## src/rtl/seg7_mmio_regs.sv

```systemverilog
// seg7_mmio_regs: bus register slave feeding the 8-digit seven-segment driver.
// Software writes digit nibbles and digit enables into shadow registers. A
// commit copies them into the live registers in one step. An optional blink
// generator gates the enables. Every output is a flop, so the driver never
// sees a half-updated value.
//
// Ports:
//   clk, rst          system clock, asynchronous active-low reset
//   req, we, addr     one transfer per cycle with req=1; addr[3:2] selects
//                     DATA / EN / CTRL / STATUS
//   wdata, be         write data and byte enables
//   rdata, ack        registered read data and ack, one cycle after req
//   SEG7_data         live digit nibbles
//   SEG7_en           live digit enables, gated by the blink phase
module seg7_mmio_regs #(
  parameter int unsigned PRESCALE = 50000,
  parameter logic [7:0]  EN_RST   = 8'hFF
) (
  input  logic        clk,
  input  logic        rst,
  input  logic        req,
  input  logic        we,
  input  logic [3:0]  addr,
  input  logic [31:0] wdata,
  input  logic [3:0]  be,
  output logic [31:0] rdata,
  output logic        ack,
  output logic [31:0] SEG7_data,
  output logic [7:0]  SEG7_en
);

  localparam int unsigned PW = (PRESCALE > 1) ? $clog2(PRESCALE) : 1;
  localparam logic [PW-1:0] PRESC_MAX = PW'(PRESCALE - 1);

  logic [31:0]   shadow_data_q, shadow_data_d;
  logic [7:0]    shadow_en_q,   shadow_en_d;
  logic [31:0]   live_data_q,   live_data_d;
  logic [7:0]    live_en_q,     live_en_d;
  logic [7:0]    seg7_en_q,     seg7_en_d;
  logic          blink_en_q,    blink_en_d;
  logic          auto_commit_q, auto_commit_d;
  logic [15:0]   half_period_q, half_period_d;
  logic          pending_q,     pending_d;
  logic [PW-1:0] presc_q,       presc_d;
  logic [15:0]   tick_cnt_q,    tick_cnt_d;
  logic          phase_q,       phase_d;
  logic          ack_q,         ack_d;
  logic [31:0]   rdata_q,       rdata_d;

  logic       wr_data_s, wr_en_s, wr_ctrl_s, rd_s;
  logic       commit_manual_s, commit_auto_s, tick_s, blink_restart_s;

  // Next-state logic for the register file, commit path, blink timer and bus reply.
  always_comb begin
    rd_s      = req & ~we;
    wr_data_s = req & we & (addr[3:2] == 2'd0);
    wr_en_s   = req & we & (addr[3:2] == 2'd1);
    wr_ctrl_s = req & we & (addr[3:2] == 2'd2);

    // Shadow data: byte-wise merge.
    shadow_data_d = shadow_data_q;
    for (int i = 0; i < 4; i++) begin
      if (wr_data_s && be[i]) begin
        shadow_data_d[8*i +: 8] = wdata[8*i +: 8];
      end else begin
        shadow_data_d[8*i +: 8] = shadow_data_q[8*i +: 8];
      end
    end

    if (wr_en_s && be[0]) begin
      shadow_en_d = wdata[7:0];
    end else begin
      shadow_en_d = shadow_en_q;
    end

    // CTRL fields: byte 0 holds the flags, bytes 2-3 hold half_period.
    if (wr_ctrl_s && be[0]) begin
      blink_en_d    = wdata[0];
      auto_commit_d = wdata[1];
    end else begin
      blink_en_d    = blink_en_q;
      auto_commit_d = auto_commit_q;
    end
    half_period_d = half_period_q;
    if (wr_ctrl_s && be[2]) begin
      half_period_d[7:0] = wdata[23:16];
    end else begin
      half_period_d[7:0] = half_period_q[7:0];
    end
    if (wr_ctrl_s && be[3]) begin
      half_period_d[15:8] = wdata[31:24];
    end else begin
      half_period_d[15:8] = half_period_q[15:8];
    end

    // A manual commit publishes the shadow as it was before this cycle.
    // An auto commit publishes the value being written now.
    commit_manual_s = wr_ctrl_s & be[0] & wdata[2];
    commit_auto_s   = auto_commit_q & (wr_data_s | wr_en_s);
    if (commit_manual_s) begin
      live_data_d = shadow_data_q;
      live_en_d   = shadow_en_q;
    end else if (commit_auto_s) begin
      live_data_d = shadow_data_d;
      live_en_d   = shadow_en_d;
    end else begin
      live_data_d = live_data_q;
      live_en_d   = live_en_q;
    end

    // If a commit and a set happen in the same cycle, the commit wins.
    if (commit_manual_s || commit_auto_s) begin
      pending_d = 1'b0;
    end else if ((wr_data_s || wr_en_s) && (be != 4'd0) && !auto_commit_q) begin
      pending_d = 1'b1;
    end else begin
      pending_d = pending_q;
    end

    tick_s = (presc_q == PRESC_MAX);
    if (tick_s) begin
      presc_d = '0;
    end else begin
      presc_d = presc_q + PW'(1);
    end

    // Touching the flags or half_period restarts the blink in the visible phase.
    blink_restart_s = wr_ctrl_s & ((be[3:2] != 2'b00) | be[0]);
    if (blink_restart_s || (half_period_q == 16'd0)) begin
      tick_cnt_d = 16'd0;
      phase_d    = 1'b1;
    end else if (tick_s) begin
      if (tick_cnt_q == (half_period_q - 16'd1)) begin
        tick_cnt_d = 16'd0;
        phase_d    = ~phase_q;
      end else begin
        tick_cnt_d = tick_cnt_q + 16'd1;
        phase_d    = phase_q;
      end
    end else begin
      tick_cnt_d = tick_cnt_q;
      phase_d    = phase_q;
    end

    // Gating uses next-state values, so a restart or commit shows up on the
    // driver in the same cycle as the ack.
    seg7_en_d = live_en_d & {8{phase_d | ~blink_en_d}};

    ack_d = req;
    if (rd_s) begin
      case (addr[3:2])
        2'd0:    rdata_d = shadow_data_q;
        2'd1:    rdata_d = {24'd0, shadow_en_q};
        2'd2:    rdata_d = {half_period_q, 14'd0, auto_commit_q, blink_en_q};
        2'd3:    rdata_d = {30'd0, pending_q, phase_q};
        default: rdata_d = 32'd0;
      endcase
    end else begin
      rdata_d = 32'd0;
    end
  end

  // State and output registers with asynchronous active-low reset.
  always_ff @(posedge clk or negedge rst) begin
    if (!rst) begin
      shadow_data_q <= 32'd0;
      shadow_en_q   <= EN_RST;
      live_data_q   <= 32'd0;
      live_en_q     <= EN_RST;
      seg7_en_q     <= EN_RST;
      blink_en_q    <= 1'b0;
      auto_commit_q <= 1'b0;
      half_period_q <= 16'd0;
      pending_q     <= 1'b0;
      presc_q       <= '0;
      tick_cnt_q    <= 16'd0;
      phase_q       <= 1'b1;
      ack_q         <= 1'b0;
      rdata_q       <= 32'd0;
    end else begin
      shadow_data_q <= shadow_data_d;
      shadow_en_q   <= shadow_en_d;
      live_data_q   <= live_data_d;
      live_en_q     <= live_en_d;
      seg7_en_q     <= seg7_en_d;
      blink_en_q    <= blink_en_d;
      auto_commit_q <= auto_commit_d;
      half_period_q <= half_period_d;
      pending_q     <= pending_d;
      presc_q       <= presc_d;
      tick_cnt_q    <= tick_cnt_d;
      phase_q       <= phase_d;
      ack_q         <= ack_d;
      rdata_q       <= rdata_d;
    end
  end

  assign rdata     = rdata_q;
  assign ack       = ack_q;
  assign SEG7_data = live_data_q;
  assign SEG7_en   = seg7_en_q;

endmodule
```

## config.mk

```make
export PLATFORM = ihp-sg13g2
export DESIGN_NAME = seg7_mmio_regs
export DESIGN_NICKNAME = d
export VERILOG_FILES = /design/src/rtl/seg7_mmio_regs.sv
export SDC_FILE = /design/constraint.sdc
export NUM_CORES = 1
export LEC_CHECK = 0
export BUFFER_PORTS_ARGS = -buffer_cell sg13g2_buf_4
export CAP_MARGIN = 20
export CORE_ASPECT_RATIO = 0.8
export CORE_UTILIZATION = 53
export DETAILED_ROUTE_END_ITERATION = 7
export GPL_ROUTABILITY_DRIVEN = 0
export MAX_ROUTING_LAYER = Metal4
export PLACE_DENSITY = 0.83
export SLEW_MARGIN = 20
export SYNTH_ARGS = -nofsm -noshare
export SYNTH_HDL_FRONTEND = slang
export SYNTH_SLANG_ARGS = --single-unit
```

## constraint.sdc

```tcl
create_clock -name clk -period 2.15 [get_ports clk]
set_input_delay 0.215 -clock clk [delete_from_list [all_inputs] [get_ports clk]]
set_output_delay 0.215 -clock clk [all_outputs]
set_load 0.02 [all_outputs]
```

## ihp-sg13g2_excerpts/config.mk

```make
# Excerpt of ihp-sg13g2/config.mk
# A value set with ?= is a default, which the design's own settings replace.
export DONT_USE_CELLS += \
sg13g2_lgcp_1 \
sg13g2_sighold \
sg13g2_slgcp_1 \
sg13g2_dfrbp_2
export IO_PLACER_V ?= Metal2
export IO_PLACER_H ?= Metal3
export CORE_MARGIN ?= 17.5
export PLACE_DENSITY ?= 0.65
export MIN_ROUTING_LAYER    ?= Metal2
export MAX_ROUTING_LAYER    ?= Metal5
```

## ihp-sg13g2_excerpts/tech.lef

```lef
# Excerpt of ihp-sg13g2/lef/sg13g2_tech.lef
LAYER Metal2
  TYPE ROUTING ;
  DIRECTION VERTICAL ;
  PITCH 0.48 ;
  WIDTH 0.20 ;
END Metal2
LAYER Metal3
  TYPE ROUTING ;
  DIRECTION HORIZONTAL ;
  PITCH 0.42 ;
  WIDTH 0.20 ;
END Metal3
LAYER Metal4
  TYPE ROUTING ;
  DIRECTION VERTICAL ;
  PITCH 0.48 ;
  WIDTH 0.20 ;
END Metal4
LAYER Metal5
  TYPE ROUTING ;
  DIRECTION HORIZONTAL ;
  PITCH 0.42 ;
  WIDTH 0.20 ;
END Metal5
# Excerpt of ihp-sg13g2/lef/sg13g2_stdcell.lef
SITE CoreSite
  CLASS CORE ;
  SIZE 0.48 BY 3.78 ;
END CoreSite
```

## ihp-sg13g2_excerpts/setRC.tcl

```tcl
# Excerpt of ihp-sg13g2/setRC.tcl
# Resistance in kohm and capacitance in pF, per um of wire. Final timing uses extracted values instead.
set_layer_rc -layer Metal2 -resistance 2.53519E-03 -capacitance 1.69121E-04
set_layer_rc -layer Metal3 -resistance 1.54329E-03 -capacitance 1.82832E-04
set_layer_rc -layer Metal4 -resistance 6.31424E-04 -capacitance 1.66454E-04
set_layer_rc -layer Metal5 -resistance 6.84051E-04 -capacitance 8.57431E-05
set_wire_rc -signal -resistance 2.07259E-03 -capacitance 1.73072E-04
set_wire_rc -clock -resistance 2.48603E-03 -capacitance 1.44812E-04
```

## ihp-sg13g2_excerpts/cells.lib

```liberty
/* Parts of the Liberty data used for synthesis and timing (excerpt, values as in the source).
   Cells: for some kinds of gate, the type with the most total area after synthesis of the first
   run. Some cells of the worst setup path after layout of the first run are included. Some of that
   path's arcs have their delay table, with only the index points near the path's slews and loads.
   The other tables are samples, cut to their first index points. Other cells, attributes and tables
   are omitted. */
/* ihp-sg13g2/lib/sg13g2_stdcell_typ_1p20V_25C.lib */
library (sg13g2_stdcell_typ_1p20V_25C) {
  delay_model : table_lookup;
  capacitive_load_unit (1,pf);
  leakage_power_unit : "1pW";
  time_unit : "1ns";
  voltage_unit : "1V";
  input_threshold_pct_fall : 50;
  input_threshold_pct_rise : 50;
  nom_temperature : 25;
  nom_voltage : 1.2;
  output_threshold_pct_fall : 50;
  output_threshold_pct_rise : 50;
  slew_lower_threshold_pct_fall : 20;
  slew_lower_threshold_pct_rise : 20;
  slew_upper_threshold_pct_fall : 80;
  slew_upper_threshold_pct_rise : 80;
  operating_conditions (sg13g2_stdcell_typ_1p20V_25C) {
    process : 1;
    temperature : 25;
    voltage : 1.2;
  }
  power_lut_template (POWER_7x7ds1) {
    variable_1 : input_transition_time;
    variable_2 : total_output_net_capacitance;
  }
  lu_table_template (TIMING_DELAY_7x7ds1) {
    variable_1 : input_net_transition;
    variable_2 : total_output_net_capacitance;
  }
  power_lut_template (passive_POWER_7x1ds1) {
    variable_1 : input_transition_time;
  }
  cell (sg13g2_buf_1) {
    area : 7.2576;
    pin (X) {
      direction : "output";
      function : "A";
      timing () {
        related_pin : "A";
        timing_sense : positive_unate;
        timing_type : combinational;
        cell_rise (TIMING_DELAY_7x7ds1) {
          index_1 ("0.0966, 0.174");
          index_2 ("0.001, 0.0234");
          values ( \
            "0.0829743, 0.149228", \
            "0.103788, 0.170779" \
          );
        }
      }
    }
    pin (A) {
      direction : "input";
      capacitance : 0.00226339;
    }
  }
  cell (sg13g2_dfrbpq_1) {
    area : 48.9888;
    cell_leakage_power : 510.516;
    pin (Q) {
      direction : "output";
      function : "IQ";
    }
    pin (CLK) {
      direction : "input";
      capacitance : 0.00276968;
      internal_power () {
        rise_power (passive_POWER_7x1ds1) {
          index_1 ("0.0186, 0.0966");
          values ( \
            "0.0110468, 0.0106605" \
          );
        }
      }
    }
    pin (D) {
      direction : "input";
      capacitance : 0.00141962;
    }
    pin (RESET_B) {
      direction : "input";
      capacitance : 0.00508666;
    }
    ff (IQ,IQN) {
      clear : "RESET_B'";
      clocked_on : "CLK";
      next_state : "D";
    }
  }
  cell (sg13g2_mux2_1) {
    area : 18.144;
    cell_leakage_power : 246.339;
    pin (X) {
      direction : "output";
      function : "(!S*A0)+(S*A1)";
      internal_power () {
        related_pin : "S";
        rise_power (POWER_7x7ds1) {
          index_1 ("0.0186, 0.0966, 0.174");
          index_2 ("0.001, 0.0234");
          values ( \
            "0.00907677, 0.00945737", \
            "0.00898543, 0.00934673", \
            "0.00895423, 0.00924473" \
          );
        }
      }
    }
    pin (A0) {
      direction : "input";
      capacitance : 0.00278055;
    }
    pin (A1) {
      direction : "input";
      capacitance : 0.00288461;
    }
    pin (S) {
      direction : "input";
      capacitance : 0.00505031;
    }
  }
  cell (sg13g2_nand4_1) {
    area : 10.8864;
    pin (Y) {
      direction : "output";
      function : "!(A*B*C*D)";
      timing () {
        related_pin : "D";
        timing_sense : negative_unate;
        timing_type : combinational;
        cell_fall (TIMING_DELAY_7x7ds1) {
          index_1 ("0.0966, 0.174, 0.3294");
          index_2 ("0.001, 0.0234");
          values ( \
            "0.108794, 0.289985", \
            "0.1265, 0.313436", \
            "0.15249, 0.354015" \
          );
        }
      }
    }
    pin (A) {
      direction : "input";
      capacitance : 0.00287103;
    }
    pin (B) {
      direction : "input";
      capacitance : 0.00301034;
    }
    pin (C) {
      direction : "input";
      capacitance : 0.00302907;
    }
    pin (D) {
      direction : "input";
      capacitance : 0.00299934;
    }
  }
  cell (sg13g2_nor2_1) {
    area : 7.2576;
    cell_leakage_power : 82.9235;
    pin (Y) {
      direction : "output";
      function : "!(A+B)";
    }
    pin (A) {
      direction : "input";
      capacitance : 0.00304068;
    }
    pin (B) {
      direction : "input";
      capacitance : 0.00291906;
    }
  }
  cell (sg13g2_nor4_2) {
    area : 21.7728;
    pin (Y) {
      direction : "output";
      function : "!(A+B+C+D)";
      timing () {
        related_pin : "B";
        timing_sense : negative_unate;
        timing_type : combinational;
        cell_rise (TIMING_DELAY_7x7ds1) {
          index_1 ("0.0186, 0.0966");
          index_2 ("0.001, 0.0468");
          values ( \
            "0.106402, 0.381209", \
            "0.131772, 0.407908" \
          );
        }
      }
    }
    pin (A) {
      direction : "input";
      capacitance : 0.00575888;
    }
    pin (B) {
      direction : "input";
      capacitance : 0.00571716;
    }
    pin (C) {
      direction : "input";
      capacitance : 0.00567206;
    }
    pin (D) {
      direction : "input";
      capacitance : 0.00553397;
    }
  }
  cell (sg13g2_or4_1) {
    area : 14.5152;
    pin (X) {
      direction : "output";
      function : "(A+B+C+D)";
      timing () {
        related_pin : "D";
        timing_sense : positive_unate;
        timing_type : combinational;
        cell_fall (TIMING_DELAY_7x7ds1) {
          index_1 ("0.0966, 0.174");
          index_2 ("0.001, 0.0234");
          values ( \
            "0.166576, 0.253652", \
            "0.190548, 0.278023" \
          );
        }
      }
    }
    pin (A) {
      direction : "input";
      capacitance : 0.00258785;
    }
    pin (B) {
      direction : "input";
      capacitance : 0.00249715;
    }
    pin (C) {
      direction : "input";
      capacitance : 0.00246439;
    }
    pin (D) {
      direction : "input";
      capacitance : 0.00238229;
    }
  }
  cell (sg13g2_xnor2_1) {
    area : 14.5152;
    cell_leakage_power : 194.767;
    pin (Y) {
      direction : "output";
      function : "!(A^B)";
    }
    pin (A) {
      direction : "input";
      capacitance : 0.00562179;
    }
    pin (B) {
      direction : "input";
      capacitance : 0.00508831;
    }
  }
}
```

-- Yosys cells after proc, flatten, opt, wreduce, memory -nomap -nowiden
Index checks and enable logic that the tools add are counted.
- flip-flop bits (word level): 173
- input bits: 44
- output and inout port bits: 73
- word-level logic and storage cells: 81
- add/sub/neg operators: 3
- eq/ne operators: 5
- mux-type cells: 21
- bitwise gates (word level): 16
- reduce and logical (&&, ||, !) cells: 21
- operator list (cell ; number):
    $pmux W32 S4 ; 1
    $mux W32 ; 3
    $mux W16 ; 4
    $mux W8 ; 7
    $add A16 B1 Y16 const B ; 2
    $eq A16 B16 Y1 ; 1
    $eq A16 B16 Y1 const B ; 1
    $logic_not A16 Y1 ; 1
    $sub A16 B1 Y16 const B ; 1
    $logic_and A1 B1 Y1 ; 10
    $and A1 B1 Y1 ; 9
    $and A8 B8 Y8 ; 1
    $reduce_bool A2 Y1 ; 4
    $mux W1 ; 6
    $eq A2 B2 Y1 const B ; 2
    $reduce_bool A4 Y1 ; 1
    $logic_or A1 B1 Y1 ; 3
    $not A1 Y1 ; 3
    $or A1 B1 Y1 ; 3
    $eq A2 B1 Y1 const B ; 1
    $logic_not A2 Y1 ; 1
    $logic_not A1 Y1 ; 1

-- Logic depth before layout (Yosys ltp)
Gate-level depths: netlist of the first run.
- word-level depth: 7
- mapped depth: 12
- mapped depth without buffers: 8

-- Worst setup path before layout of the first run
No wires, ideal clock.
- path kind: register -> register
- start: reg half_period_q[1]
- end: reg seg7_en_q[1] (netlist: SEG7_en[1])
- setup time: 0.119 ns
- arrival time: 1.579 ns
- required time: 2.031 ns
- path slack: 0.453 ns
- cell stages (with the launch flop): 12
- buffers on the path: 3
- period minus slack after synthesis: 1.697 ns
- cells stage by stage: dfrbpq_1 buf_16 nor3_2 nand4_1 and3_1 nor4_2 nand4_1 or4_1 buf_4 mux2_2 buf_8 nand2b_2
- longest elaborated chain between the ends: 7
- elaborated cells on any way between the ends: 9
- those cells by class: 1 x add/sub; 1 x eq/ne; 3 x mux; 2 x bitwise; 2 x reduce/logical
- ends and longest elaborated chain (item ; RTL line ; source):
    from (decl) ; 42 ; logic [15:0] half_period_q, half_period_d;
    from (signal assigned) ; 188 ; half_period_q <= half_period_d;
    $sub A16 B1 Y16 ; 133 ; if (tick_cnt_q == (half_period_q - 16'd1)) begin
    $eq A16 B16 Y1 ; 133 ;
    $mux W1 ; 133 ;
    $mux W1 ; 132 ; end else if (tick_s) begin
    $mux W1 (*) ; 129 ; if (blink_restart_s || (half_period_q == 16'd0)) begin
    $or A1 B1 Y1 (*) ; 147 ; seg7_en_d = live_en_d & {8{phase_d | ~blink_en_d}};
    $and A8 B8 Y8 (*) ; 147 ;
    to (signal assigned) ; 185 ; seg7_en_q <= seg7_en_d;
    to (decl) ; 39 ; logic [7:0] seg7_en_q, seg7_en_d;
Every way passes the cells marked *; elsewhere a longest branch is shown, timed or not.
A chain may end at the register's enable or synchronous reset.

-- Worst setup path after layout of the first run
- start: reg half_period_q[1]
- end: reg tick_cnt_q[10]
- longest elaborated chain between the ends: 5
- elaborated cells on any way between the ends: 8
- those cells by class: 1 x add/sub; 1 x eq/ne; 3 x mux; 3 x reduce/logical
- ends and longest elaborated chain (item ; RTL line ; source):
    $sub A16 B1 Y16 ; 133 ;
    $eq A16 B16 Y1 ; 133 ;
    $mux W16 ; 133 ;
    $mux W16 ; 132 ;
    $mux W16 ; 129 ;
    to (signal assigned) ; 191 ; tick_cnt_q <= tick_cnt_d;
    to (decl) ; 45 ; logic [15:0] tick_cnt_q, tick_cnt_d;
Several ways; a longest one is shown, not always the timed one. The select of a mux whose other input is x is not followed.

-- Use of the excerpt's cells after synthesis of the first run
- instances and area (cell ; number ; area of all instances (sq um)):
    dfrbpq_1 ; 173 ; 8475.1
    mux2_1 ; 82 ; 1487.8
    xnor2_1 ; 29 ; 420.9
    nor2_1 ; 53 ; 384.7
    buf_1 ; 19 ; 137.9
    nand4_1 ; 7 ; 76.2
    nor4_2 ; 2 ; 43.5
    or4_1 ; 1 ; 14.5
    other types (29) ; 286 ; 2926.4
    total ; 652 ; 13967.0

-- Slew, load and delay along the final worst setup path of the first run
Extracted parasitics: loads include the wires, and delays are computed at the effective capacitance, not at the whole load.
- path kind: register -> register
- clock arrival at the launching flip-flop: 0.3691 ns
- arcs (cell ; arc ; transitions ; input wire delay (ns) ; input transition (ns) ; load (pF) ; cell delay (ns)):
    dfrbpq_1 ; CLK to Q ; rise to fall ; 0.0000 ; 0.0255 ; 0.0360 ; 0.2401
    nor3_2 ; A to Y ; fall to rise ; 0.0006 ; 0.1157 ; 0.0388 ; 0.2705
    nand4_1 ; B to Y ; rise to fall ; 0.0010 ; 0.2718 ; 0.0182 ; 0.2964
    and3_1 ; C to X ; fall to fall ; 0.0001 ; 0.2504 ; 0.0071 ; 0.1695
    nor4_2 ; B to Y ; fall to rise ; 0.0001 ; 0.0388 ; 0.0047 ; 0.1354
    nand4_1 ; D to Y ; rise to fall ; 0.0000 ; 0.1110 ; 0.0071 ; 0.1616
    or4_1 ; D to X ; fall to fall ; 0.0001 ; 0.1254 ; 0.0205 ; 0.2511
    nand2_2 ; A to Y ; fall to rise ; 0.0003 ; 0.1023 ; 0.0553 ; 0.1436
    buf_1 ; A to X ; rise to rise ; 0.0010 ; 0.1452 ; 0.0212 ; 0.1561
    nor2_2 ; A to Y ; rise to fall ; 0.0002 ; 0.0948 ; 0.0048 ; 0.0556
- arrival time: 2.2527 ns
- required time: 2.3999 ns
- path slack: 0.1472 ns

==> metrics, run 1 <==
Setup crit start kind=register; P_sw=1982 µW; r2r setup slk=0.15 ns; Setup Viol. Count Final=0; vias per std cell=6.299; Hold Path Depth=2; H-tree depth=5; Seq/Total Area, Yosys=0.6068; total die area=39010 µm²; Core Region=25990 µm²; post-layout minimum cycle time=2.003 ns; crit path capture type=register; outcome=finished, violations left; fmax=0.4993 GHz; Min-Delay Path Class=primary input to register; Rows=38; total negative slack=0 ns; Total Power=10250 µW; PwrDens=597.8 nW/µm²; Placed Cells incl. Taps=782; initial cell density of the core=0.5373; Die Ht=180.2 µm; Final Non-Filler Cells=847; MaxCap Viol Count=0; per-cell routed wire length=30.33 µm; clk root buf=buf_8; Synth Flop Type=dfrbpq_1; end point of the worst hold path=shadow_en_q[3]; crit path kind=register to register; top cells by area, synth=dfrbpq_1 61%, mux2_1 11%, xnor2_1 3.0%; R2R Path End=tick_cnt_q[10]; Yosys Warn Count=1; share of cells above drive strength 1=0.2290; worst-margin pin slew=0.3586 ns; final net count=880; count leader, synth=dfrbpq_1; clock network power share=0.318; DR DRC count=0; unrepaired setup endpoints after global routing=no; Metal4 Track Usage GR=0.0003375; Hold WS=0.03494 ns; critical hold path startpoint=wdata[3]; post-DP HPWL=19020 µm; Synth Register Bits=173; Initial DRT Pass Iterations=5; fin. max-slew vios=0; DRT Wirelength=25690 µm; PortBufs=114; Ports=117; initial antenna violation count=0; fin crit share=0.9315; Tot GR Track Use=0.1218; total grt overflow=0; max_slew headroom=0.8570; Avg Inst Size Synth=21.42 µm²; first-pass GRT wire length=39840 µm; Area Growth Syn to Fin=22.73%; CTS clk-pin slew, worst paths=0.03 ns; Well-Tap Cells=0; VDD IR max=5402 µV; synthesized cell area=13970 µm²; grt Metal3 use=0.1339; vias in the first global route=5637; clk sink count=173; Arrival @ worst endpoint=2.25 ns; die width=216.5 µm; Worst Reg-to-Reg Cells=9; maximum root-to-sink buffer count=3; number of DRC violations after detailed-routing iteration 0=256; static leakage power=0.7088 µW; CTS tree=built; Filler Cells Inserted=1122; Seq pwr share=0.540; Worst Path Required=2.40 ns; Clock Skews=0.007576 ns; switching share of total power=0.1935; Int Pwr=8264 µW; GR Util Metal2=0.2276; ANT nets after route=0; Crit Path Max Fanout=7; most frequent cells after synthesis=173 x dfrbpq_1, 82 x mux2_1, 53 x nor2_1, 38 x nand2_1, 37 x inv_1; pin count of the biggest net entering global routing=17; post-synth top area cell=dfrbpq_1; violations in the final reports=fanout limit; r2r startpoint=half_period_q[1]; diode count=0; Comb pwr share=0.142; max-fanout violation count=1; Worst-Skew Late Latency=0.37 ns; GR peak layer=Metal2; syn_nets=696; Post-Syn Instances=652; top cell type's share of synthesized area=0.6068; routed vias=5335; count of different cell masters after synthesis=37; final hold violation count=0; CTS buffer count=49
[layout make-up]
cell class                      count  area (µm²)  share of cell area
Multi-Input combinational cell    404        4783              0.2790
Inverter                           37       201.4             0.01175
Sequential cell                   173        8475              0.4944
Clock buffer                       49        1504             0.08774
Clock inverter                     13       70.76            0.004128
Timing Repair Buffer              171        2108              0.1230
[worst max-delay path by stage]
stage	startpoint	to	slack, ns
2_1_floorplan	half_period_q[1]	SEG7_en[1]	0.45
3_3_place_gp	half_period_q[9]	SEG7_en[6]	0.28
3_5_place_dp	half_period_q[1]	tick_cnt_q[15]	0.17
4_1_cts	half_period_q[1]	tick_cnt_q[11]	0.15
5_1_grt	half_period_q[0]	tick_cnt_q[10]	0.02
6_report	half_period_q[1]	tick_cnt_q[10]	0.15
[power groups by stage]
stage | Combinational, µW | Clock [µW] | Sequential [µW]
floorplan | 695 | 0 | 5630
global placement | 1420 | 0 | 5530
detailed placement | 1450 | 0 | 5560
CTS | 1480 | 3280 | 5540
global route | 1560 | 3430 | 5580
finish | 1450 | 3260 | 5530
[sequential cells by signal (all words and copies together) (netlist names)]
signal         cells
tick_cnt_q        16
half_period_q     16
SEG7_en            8
SEG7_data         32
auto_commit_q      1
ack                1
shadow_en_q        8
presc_q           16
shadow_data_q     32
live_en_q          8
phase_q            1
blink_en_q         1
rdata             32
pending_q          1
[per-layer routing]
layer	vias up	wire length [µm]
Metal1	2699	-
Metal3	134	11030
Metal4	0	742
Metal2	2502	13920
Metal5	-	0
[worst max-delay path, stage by stage (launching register included)]
cell and delay [ns]:
dfrbpq_1 0.24, nor3_2 0.27, nand4_1 0.30, and3_1 0.17
nor4_2 0.14, nand4_1 0.16, or4_1 0.25, nand2_2 0.14
buf_1 0.16, nor2_2 0.06
[layout by cell type, fill, tap and decap left out, drive strengths merged]
master | Yosys | final
mux2 | 85 | 85
a21oi | 19 | 19
nand2 | 39 | 39
mux4 | 2 | 2
or4 | 1 | 1
inv | 37 | 50
dlygate4sd3 | 0 | 1
or3 | 2 | 2
nand3 | 12 | 12
nand3b | 2 | 2
a221oi | 5 | 5
xnor2 | 29 | 29
nand4 | 7 | 7
dfrbpq | 173 | 173
nor2 | 63 | 63
a22oi | 7 | 7
and4 | 1 | 1
nor2b | 6 | 6
buf | 38 | 219
and2 | 34 | 34
o21ai | 25 | 25
xor2 | 11 | 11
nor3 | 13 | 13
nand2b | 14 | 14
a21o | 2 | 2
or2 | 4 | 4
nor4 | 13 | 13
and3 | 8 | 8
[what timing repair did]
action	in CTS	in global routing
hold endpoints to repair	1	0
gates resized for setup	0	0
hold buffers	1	0
setup buffers	0	2
setup endpoints to repair	0	3
[kinds of logic after synthesis]
family,Yosys count,synth area share
buffers and inverters,75,0.05079
xor gates and xnor gates,40,0.04157
muxes,87,0.1163
AOI/OAI and AO/OA,58,0.04103
DFF,173,0.6068
and+or+nand+nor,219,0.1435
[through the flow]
stage,worst slack (ns),utilization,cell area (µm²)
after global routing,0.02291,0.6595,17140
after floorplan,0.4528,-,13970
after CTS,0.1461,0.6587,17120
after detailed placement,0.1691,0.5974,15530
after global placement,0.2789,0.5974,15530
final,0.1472,0.6595,17140
Note: power is estimated with default switching activity, not from simulation.
==> inputs of run 2 (changes only) <==
--- a/config.mk
+++ b/config.mk
@@ -5,6 +5,7 @@
 export SDC_FILE = /design/constraint.sdc
 export NUM_CORES = 1
 export LEC_CHECK = 0
+export ABC_AREA = 1
 export BUFFER_PORTS_ARGS = -buffer_cell sg13g2_buf_4
 export CAP_MARGIN = 20
 export CORE_ASPECT_RATIO = 0.8
==> run 2 against run 1 <==
The flow finishes with violations (fanout limit, setup timing). Routed wire length is 11% higher. Die area fell by 2.1%. Via count rose by 19%.
==> metrics, run 2 <==
vias in the first global route=6215 (+10%); max-fanout violation count=1 (unchanged); Well-Tap Cells=0 (unchanged); Int Pwr=7859 µW (-4.9%); Hold WS=0.03036 ns (-0.004579 ns); crit path kind=register to register; syn_nets=804 (+16%); count of different cell masters after synthesis=22 (-41%); clk root buf=buf_8; cell repeated most along the worst path=nand3_1; MaxCap Viol Count=0 (unchanged); DRT Wirelength=28560 µm (+11%); diode count=0 (unchanged); post-layout minimum cycle time=2.286 ns (+0.2834 ns); Crit. Startpoint=half_period_q[0]; Avg Inst Size Synth=17.91 µm² (-16%); Core Region=24970 µm² (-3.9%); outcome=finished, violations left; Seq/Total Area, Yosys=0.6226 (+0.01580); max_slew headroom=0.7754 (-0.08162); Ports=117 (unchanged); routed vias=6350 (+19%); total die area=38200 µm² (-2.1%); Post-Syn Instances=760 (+17%); vias per std cell=6.165 (-2.1%); PwrDens=547.9 nW/µm² (-8.3%); critical path cell sequence=nor2_2, nand3_1, nor2_2, nand4_1, nor2_2, nand4_1, nand2_1, nor2b_1, nor3_2, nand3_1, nor3_2, nand3_1, nand2_1, nand3_1, buf_8, nand2_2; final hold violation count=0 (unchanged); clock network power share=0.334 (+0.016); Comb pwr share=0.128 (-0.014); Setup crit start kind=register; DR DRC count=0 (unchanged); H-tree depth=5 (unchanged); Die Ht=178.3 µm (-1.0%); CTS clk-pin slew, worst paths=0.03 ns (about the same); ANT nets after route=0 (unchanged); Synth Register Bits=173 (unchanged); unrepaired setup endpoints after global routing=yes; Seq pwr share=0.538 (-0.002); Tot GR Track Use=0.1321 (+0.01031); synthesized cell area=13610 µm² (-2.5%); maximum root-to-sink buffer count=3 (unchanged); Clock Skews=0.006306 ns (-0.001270 ns); critical hold path startpoint=wdata[7]; Synth Flop Type=dfrbpq_1; total grt overflow=0 (unchanged); P_sw=1896 µW (-4.4%); Rows=37 (-2.6%); switching share of total power=0.1943 (+0.0008737); most frequent cells in the layout=167 x dfrbpq_1, 118 x inv_1, 116 x buf_4; share of cells above drive strength 1=0.2146 (-0.01448); initial antenna violation count=0 (unchanged); Worst Path Required=2.40 ns (about the same); Slowest-stage cell, CP=nand4_1; Arrival @ worst endpoint=2.54 ns (+0.29 ns); die width=214.2 µm (-1.1%); Initial DRT Pass Iterations=5 (unchanged); Setup Viol. Count Final=12 (+12); count leader, synth=dfrbpq_1; final net count=1063 (+21%); CP max stage delay=0.34 ns (+0.04 ns); CTS tree=built; commonest non-fill, non-tap cell in the layout=dfrbpq_1; post-synth top area cell=dfrbpq_1; Area Growth Syn to Fin=30.77%; fin crit share=1.063 (+0.1318); per-cell routed wire length=27.73 µm (-8.6%); Filler Cells Inserted=963 (-14%); Total Power=9755 µW (-4.8%); worst-margin pin slew=0.5632 ns (+0.2047 ns); CP top delay family=simple AND/OR/NAND/NOR gates; VDD IR max=5041 µV (-6.7%); clk sink count=173 (unchanged); PortBufs=114 (unchanged); post-DP HPWL=19480 µm (+2.4%); Min-Delay Path Class=primary input to register; static leakage power=0.6169 µW (-13%); first-pass GRT wire length=42240 µm (+6.0%); fin. max-slew vios=0 (unchanged); pin count of the biggest net entering global routing=17 (unchanged); final worst setup slack=-0.1361 ns (-0.2834 ns); initial cell density of the core=0.5451 (+0.007773); Worst-Skew Late Latency=0.37 ns (about the same); CTS buffer count=49 (unchanged); number of DRC violations after detailed-routing iteration 0=335 (+31%); fmax=0.4374 GHz (-12%); Crit Path Max Fanout=8 (+1); crit path capture type=register; violations in the final reports=fanout limit, setup timing; fin util=0.7129 (+0.05337); top cell type's share of synthesized area=0.6226 (+0.01580); r2r startpoint=half_period_q[0]; CP bufs+invs=1 (unchanged); top cells by area, synth=dfrbpq_1 62%, nand2_1 6.3%, mux2_1 5.1%; Yosys Warn Count=1 (unchanged); most frequent cells after synthesis=173 x dfrbpq_1, 119 x nand2_1, 108 x inv_1, 73 x nor2_1, 52 x o21ai_1
==> run 2: area by class of cell <==
class                      count  area, µm²  area share
clock buffer                  49       1504     0.08449
clock inverter                13      70.76    0.003975
inverter                     108      593.3     0.03333
multi-input combinational    453       4492      0.2523
sequential                   173       8486      0.4767
timing repair buffer         234       2656      0.1492
==> run 2: power groups by stage <==
| stage | clock [µW] | sequential [µW] | combinational (µW) |
|---|---|---|---|
| finish | 3260 | 5250 | 1240 |
| global route | 3410 | 5290 | 1360 |
| floorplan | 0 | 5340 | 485 |
| CTS | 3270 | 5250 | 1220 |
| global placement | 0 | 5260 | 1160 |
| detailed placement | 0 | 5270 | 1200 |
==> run 2: routing by layer <==
| layer | track usage | up-vias | routed length, µm |
|---|---|---|---|
| Metal1 | - | 3158 | - |
| Metal2 | 0.2374 | 2903 | 14670 |
| Metal3 | 0.1515 | 289 | 12100 |
| Metal4 | 0.001986 | 0 | 1798 |
| Metal5 | - | - | 0 |
==> run 2: cell families (layout without fill, tap and decap cells) <==
| logic type | count (synthesis) | after routing | synth area share |
|---|---|---|---|
| AO/OA/AOI/OAI | 111 | 111 | 0.08044 |
| XOR/XNOR | 21 | 21 | 0.02239 |
| buffers and inverters | 134 | 404 | 0.05705 |
| flip-flops | 173 | 173 | 0.6226 |
| multiplexers | 38 | 38 | 0.05065 |
| AND/OR/NAND/NOR | 283 | 283 | 0.1669 |
==> run 2: worst register-to-register path: stages, from the launching register on <==
cell and delay (ns):
dfrbpq_2 0.18, nor2_2 0.08, nand3_1 0.12, nor2_2 0.10, nand4_1 0.34, nor2_2 0.16, nand4_1 0.20, nand2_1 0.08
nor2b_1 0.05, nor3_2 0.10, nand3_1 0.13, nor3_2 0.14, nand3_1 0.16, nand2_1 0.07, nand3_1 0.11, buf_8 0.12
nand2_2 0.04
==> run 2: what timing repair did <==
action,4_1_cts,5_1_grt
hold endpoints to repair,1,0
setup buffers,5,38
hold buffers,1,0
resized for setup,1,44
pin swaps,4,27
setup endpoints to repair,14,27
==> run 2: final timing paths <==
kind,to,slack (ns),cells after the start
max,SEG7_en[0],-0.14,16
min,shadow_en_q[7],0.03,2
max reg2reg,SEG7_en[0],-0.14,16
min reg2reg,rdata[15],0.28,2
max in group asynchronous,rdata[21],1.38,4
min in group asynchronous,live_en_q[6],0.06,1
==> run 2: stage by stage <==
step                setup slack [ns]  setup TNS, ns  cell area [µm²]  cells
finish                       -0.1361         -1.148            17800   1030
global route                 -0.2689         -4.589            17800   1030
CTS                        0.0003872              0            17350    994
detailed placement           0.04613              0            15720    926
global placement              0.1432              0            15720    926
floorplan                     0.1285              0            13610    760
==> inputs of run 3 (changes only) <==
--- a/config.mk
+++ b/config.mk
@@ -8,11 +8,10 @@
 export ABC_AREA = 1
 export BUFFER_PORTS_ARGS = -buffer_cell sg13g2_buf_4
 export CAP_MARGIN = 20
-export CORE_ASPECT_RATIO = 0.8
+export CORE_ASPECT_RATIO = 1.4
 export CORE_UTILIZATION = 53
 export DETAILED_ROUTE_END_ITERATION = 7
 export GPL_ROUTABILITY_DRIVEN = 0
-export MAX_ROUTING_LAYER = Metal4
 export PLACE_DENSITY = 0.83
 export SLEW_MARGIN = 20
 export SYNTH_ARGS = -nofsm -noshare
==> run 3 against run 2 <==
The flow still finishes with violations (fanout limit, setup timing). Power is 0.12% lower. Cell count is 1.2% lower. Count of clock-buffer cells in the layout stayed put.
==> metrics, run 3 (synthesis results as in run 2) <==
outcome=finished, violations left; violations in the final reports=fanout limit, setup timing; Crit Path Max Fanout=8 (unchanged); end point of the worst hold path=shadow_en_q[3]; crit path capture type=register; r2r setup slk=-0.04 ns (+0.09 ns); VDD IR max=9956 µV (+98%); post-layout minimum cycle time=2.191 ns (-0.09497 ns); final hold violation count=0 (unchanged); maximum root-to-sink buffer count=3 (unchanged); PwrDens=550.8 nW/µm² (+0.52%); post-DP HPWL=19330 µm (-0.77%); CTS clk-pin slew, worst paths=0.03 ns (about the same); worst-margin pin slew=0.3917 ns (-0.1715 ns); initial antenna violation count=0 (unchanged); initial cell density of the core=0.5449 (about the same); Core Region=24980 µm² (about the same); clk root buf=buf_8; MaxCap Viol Count=0 (unchanged); vias in the first global route=6028 (-3.0%); total grt overflow=0 (unchanged); final worst setup slack=-0.04118 ns (+0.09497 ns); Die Ht=224.6 µm (+26%); Well-Tap Cells=0 (unchanged); max_slew headroom=0.8438 (+0.06841); CTS tree=built; Ports=117 (unchanged); critical hold path startpoint=wdata[3]; H-tree depth=5 (unchanged); ANT nets after route=0 (unchanged); share of cells above drive strength 1=0.2083 (-0.006312); Area Growth Syn to Fin=29.93%; Slowest-stage cell, CP=dfrbpq_2; DR DRC count=0 (unchanged); vias per std cell=6.082 (-1.4%); Initial DRT Pass Iterations=4 (-1); r2r startpoint=half_period_q[0]; number of DRC violations after detailed-routing iteration 0=395 (+18%); Filler Cells Inserted=1062 (+10%); static leakage power=0.6019 µW (-2.4%); routed vias=6191 (-2.5%); Tot GR Track Use=0.09215 (-0.03998); CP max stage delay=0.21 ns (-0.13 ns); die width=170.5 µm (-20%); most frequent cells in the layout=171 x dfrbpq_1, 120 x inv_1, 114 x buf_4; fin crit share=1.019 (-0.04417); clk sink count=173 (unchanged); crit path kind=register to register; Worst Path Required=2.39 ns (about the same); DRT Wirelength=26490 µm (-7.2%); Setup crit start kind=register; Min-Delay Path Class=primary input to register; per-cell routed wire length=26.03 µm (-6.1%); total negative slack=-0.3123 ns (+0.8359 ns); Rows=49 (+32%); Total Power=9743 µW (-0.12%); R2R Path End=SEG7_en[7]; Setup Viol. Count Final=10 (-2); pin count of the biggest net entering global routing=17 (unchanged); PortBufs=114 (unchanged); diode count=0 (unchanged); max-fanout violation count=1 (unchanged); unrepaired setup endpoints after global routing=yes; Worst Reg-to-Reg Cells=17 (+1); first-pass GRT wire length=40590 µm (-3.9%); Arrival @ worst endpoint=2.43 ns (-0.11 ns); critical path cell sequence=nor2_2, nand4_1, nor3_2, nand4_1, nor3_2, buf_1, nand3_1, nand2_1, nand2_1, nand2_2, nand2_2, nor3_2, nand3_1, nand2_1, nand3_1, buf_8, nand2_2; Worst-Skew Late Latency=0.37 ns (about the same); Hold Path Depth=2 (unchanged); total die area=38290 µm² (+0.23%); CTS buffer count=49 (unchanged); commonest non-fill, non-tap cell in the layout=dfrbpq_1; fmax=0.4564 GHz (+4.3%); Clock Skews=0.01360 ns (+0.007293 ns); final net count=1051 (-1.1%); fin. max-slew vios=0 (unchanged)
run 3: cell count changes in the layout (fill, tap and decap cells not counted), sizes merged:
cell         change
buf             -16
dlygate4sd3      +4
run 3: critical path, delay by kind of cell, from the launching register on:
kind	cells	cell delay [ns]
and+or+nand+nor	15	1.61
DFF	1	0.21
buffers and inverters	2	0.22
run 3: report_power, final:
| group | total, µW | internal (µW) | switching (µW) |
|---|---|---|---|
| Combinational | 1240 | 600 | 644 |
| Clock | 3250 | 2220 | 1030 |
| Sequential | 5250 | 5040 | 211 |
| Total | 9740 | 7860 | 1880 |
run 3: worst max path at each step:
stage	start	end	cells past startpoint
floorplan	half_period_q[1]	tick_cnt_q[14]	14
global placement	half_period_q[1]	SEG7_en[7]	15
detailed placement	half_period_q[0]	tick_cnt_q[14]	14
CTS	half_period_q[0]	SEG7_en[7]	17
global route	half_period_q[0]	SEG7_en[7]	17
finish	half_period_q[0]	SEG7_en[7]	17
run 3: per-stage QoR:
stage                 util  setup WS [ns]  hold WS, ns  instance area [µm²]  instances
floorplan                -         0.1285       0.2472                13610        760
global placement    0.6289         0.1632       0.2714                15710        933
detailed placement  0.6289        0.09818       0.2705                15710        933
CTS                 0.6926        0.01494     0.004184                17300        996
global route        0.7080        -0.1922    0.0003625                17690       1018
finish              0.7080       -0.04118      0.03142                17690       1018
run 3: final cells by class:
class | instances | area (µm²) | area share
Timing Repair Buffer | 222 | 2566 | 0.1450
Inverter | 108 | 589.7 | 0.03334
Clock buffer | 49 | 1504 | 0.08503
Clock inverter | 13 | 70.76 | 0.004000
Multi-Input combinational cell | 453 | 4480 | 0.2533
Sequential cell | 173 | 8479 | 0.4793
run 3: timing repair:
item | in CTS | in global routing
endpoints found under the hold margin | 1 | 4
gates resized for setup | 0 | 41
setup buffers | 0 | 20
hold buffers | 1 | 4
endpoints found under the setup margin | 0 | 26
run 3: layer usage:
metal	part of all wire	track usage	routed length [µm]	vias up
Metal4	0.051	0.001040	1339	0
Metal1	-	-	-	3129
Metal5	0	0	0	-
Metal3	0.37	0.1247	9926	208
Metal2	0.57	0.2558	15230	2854
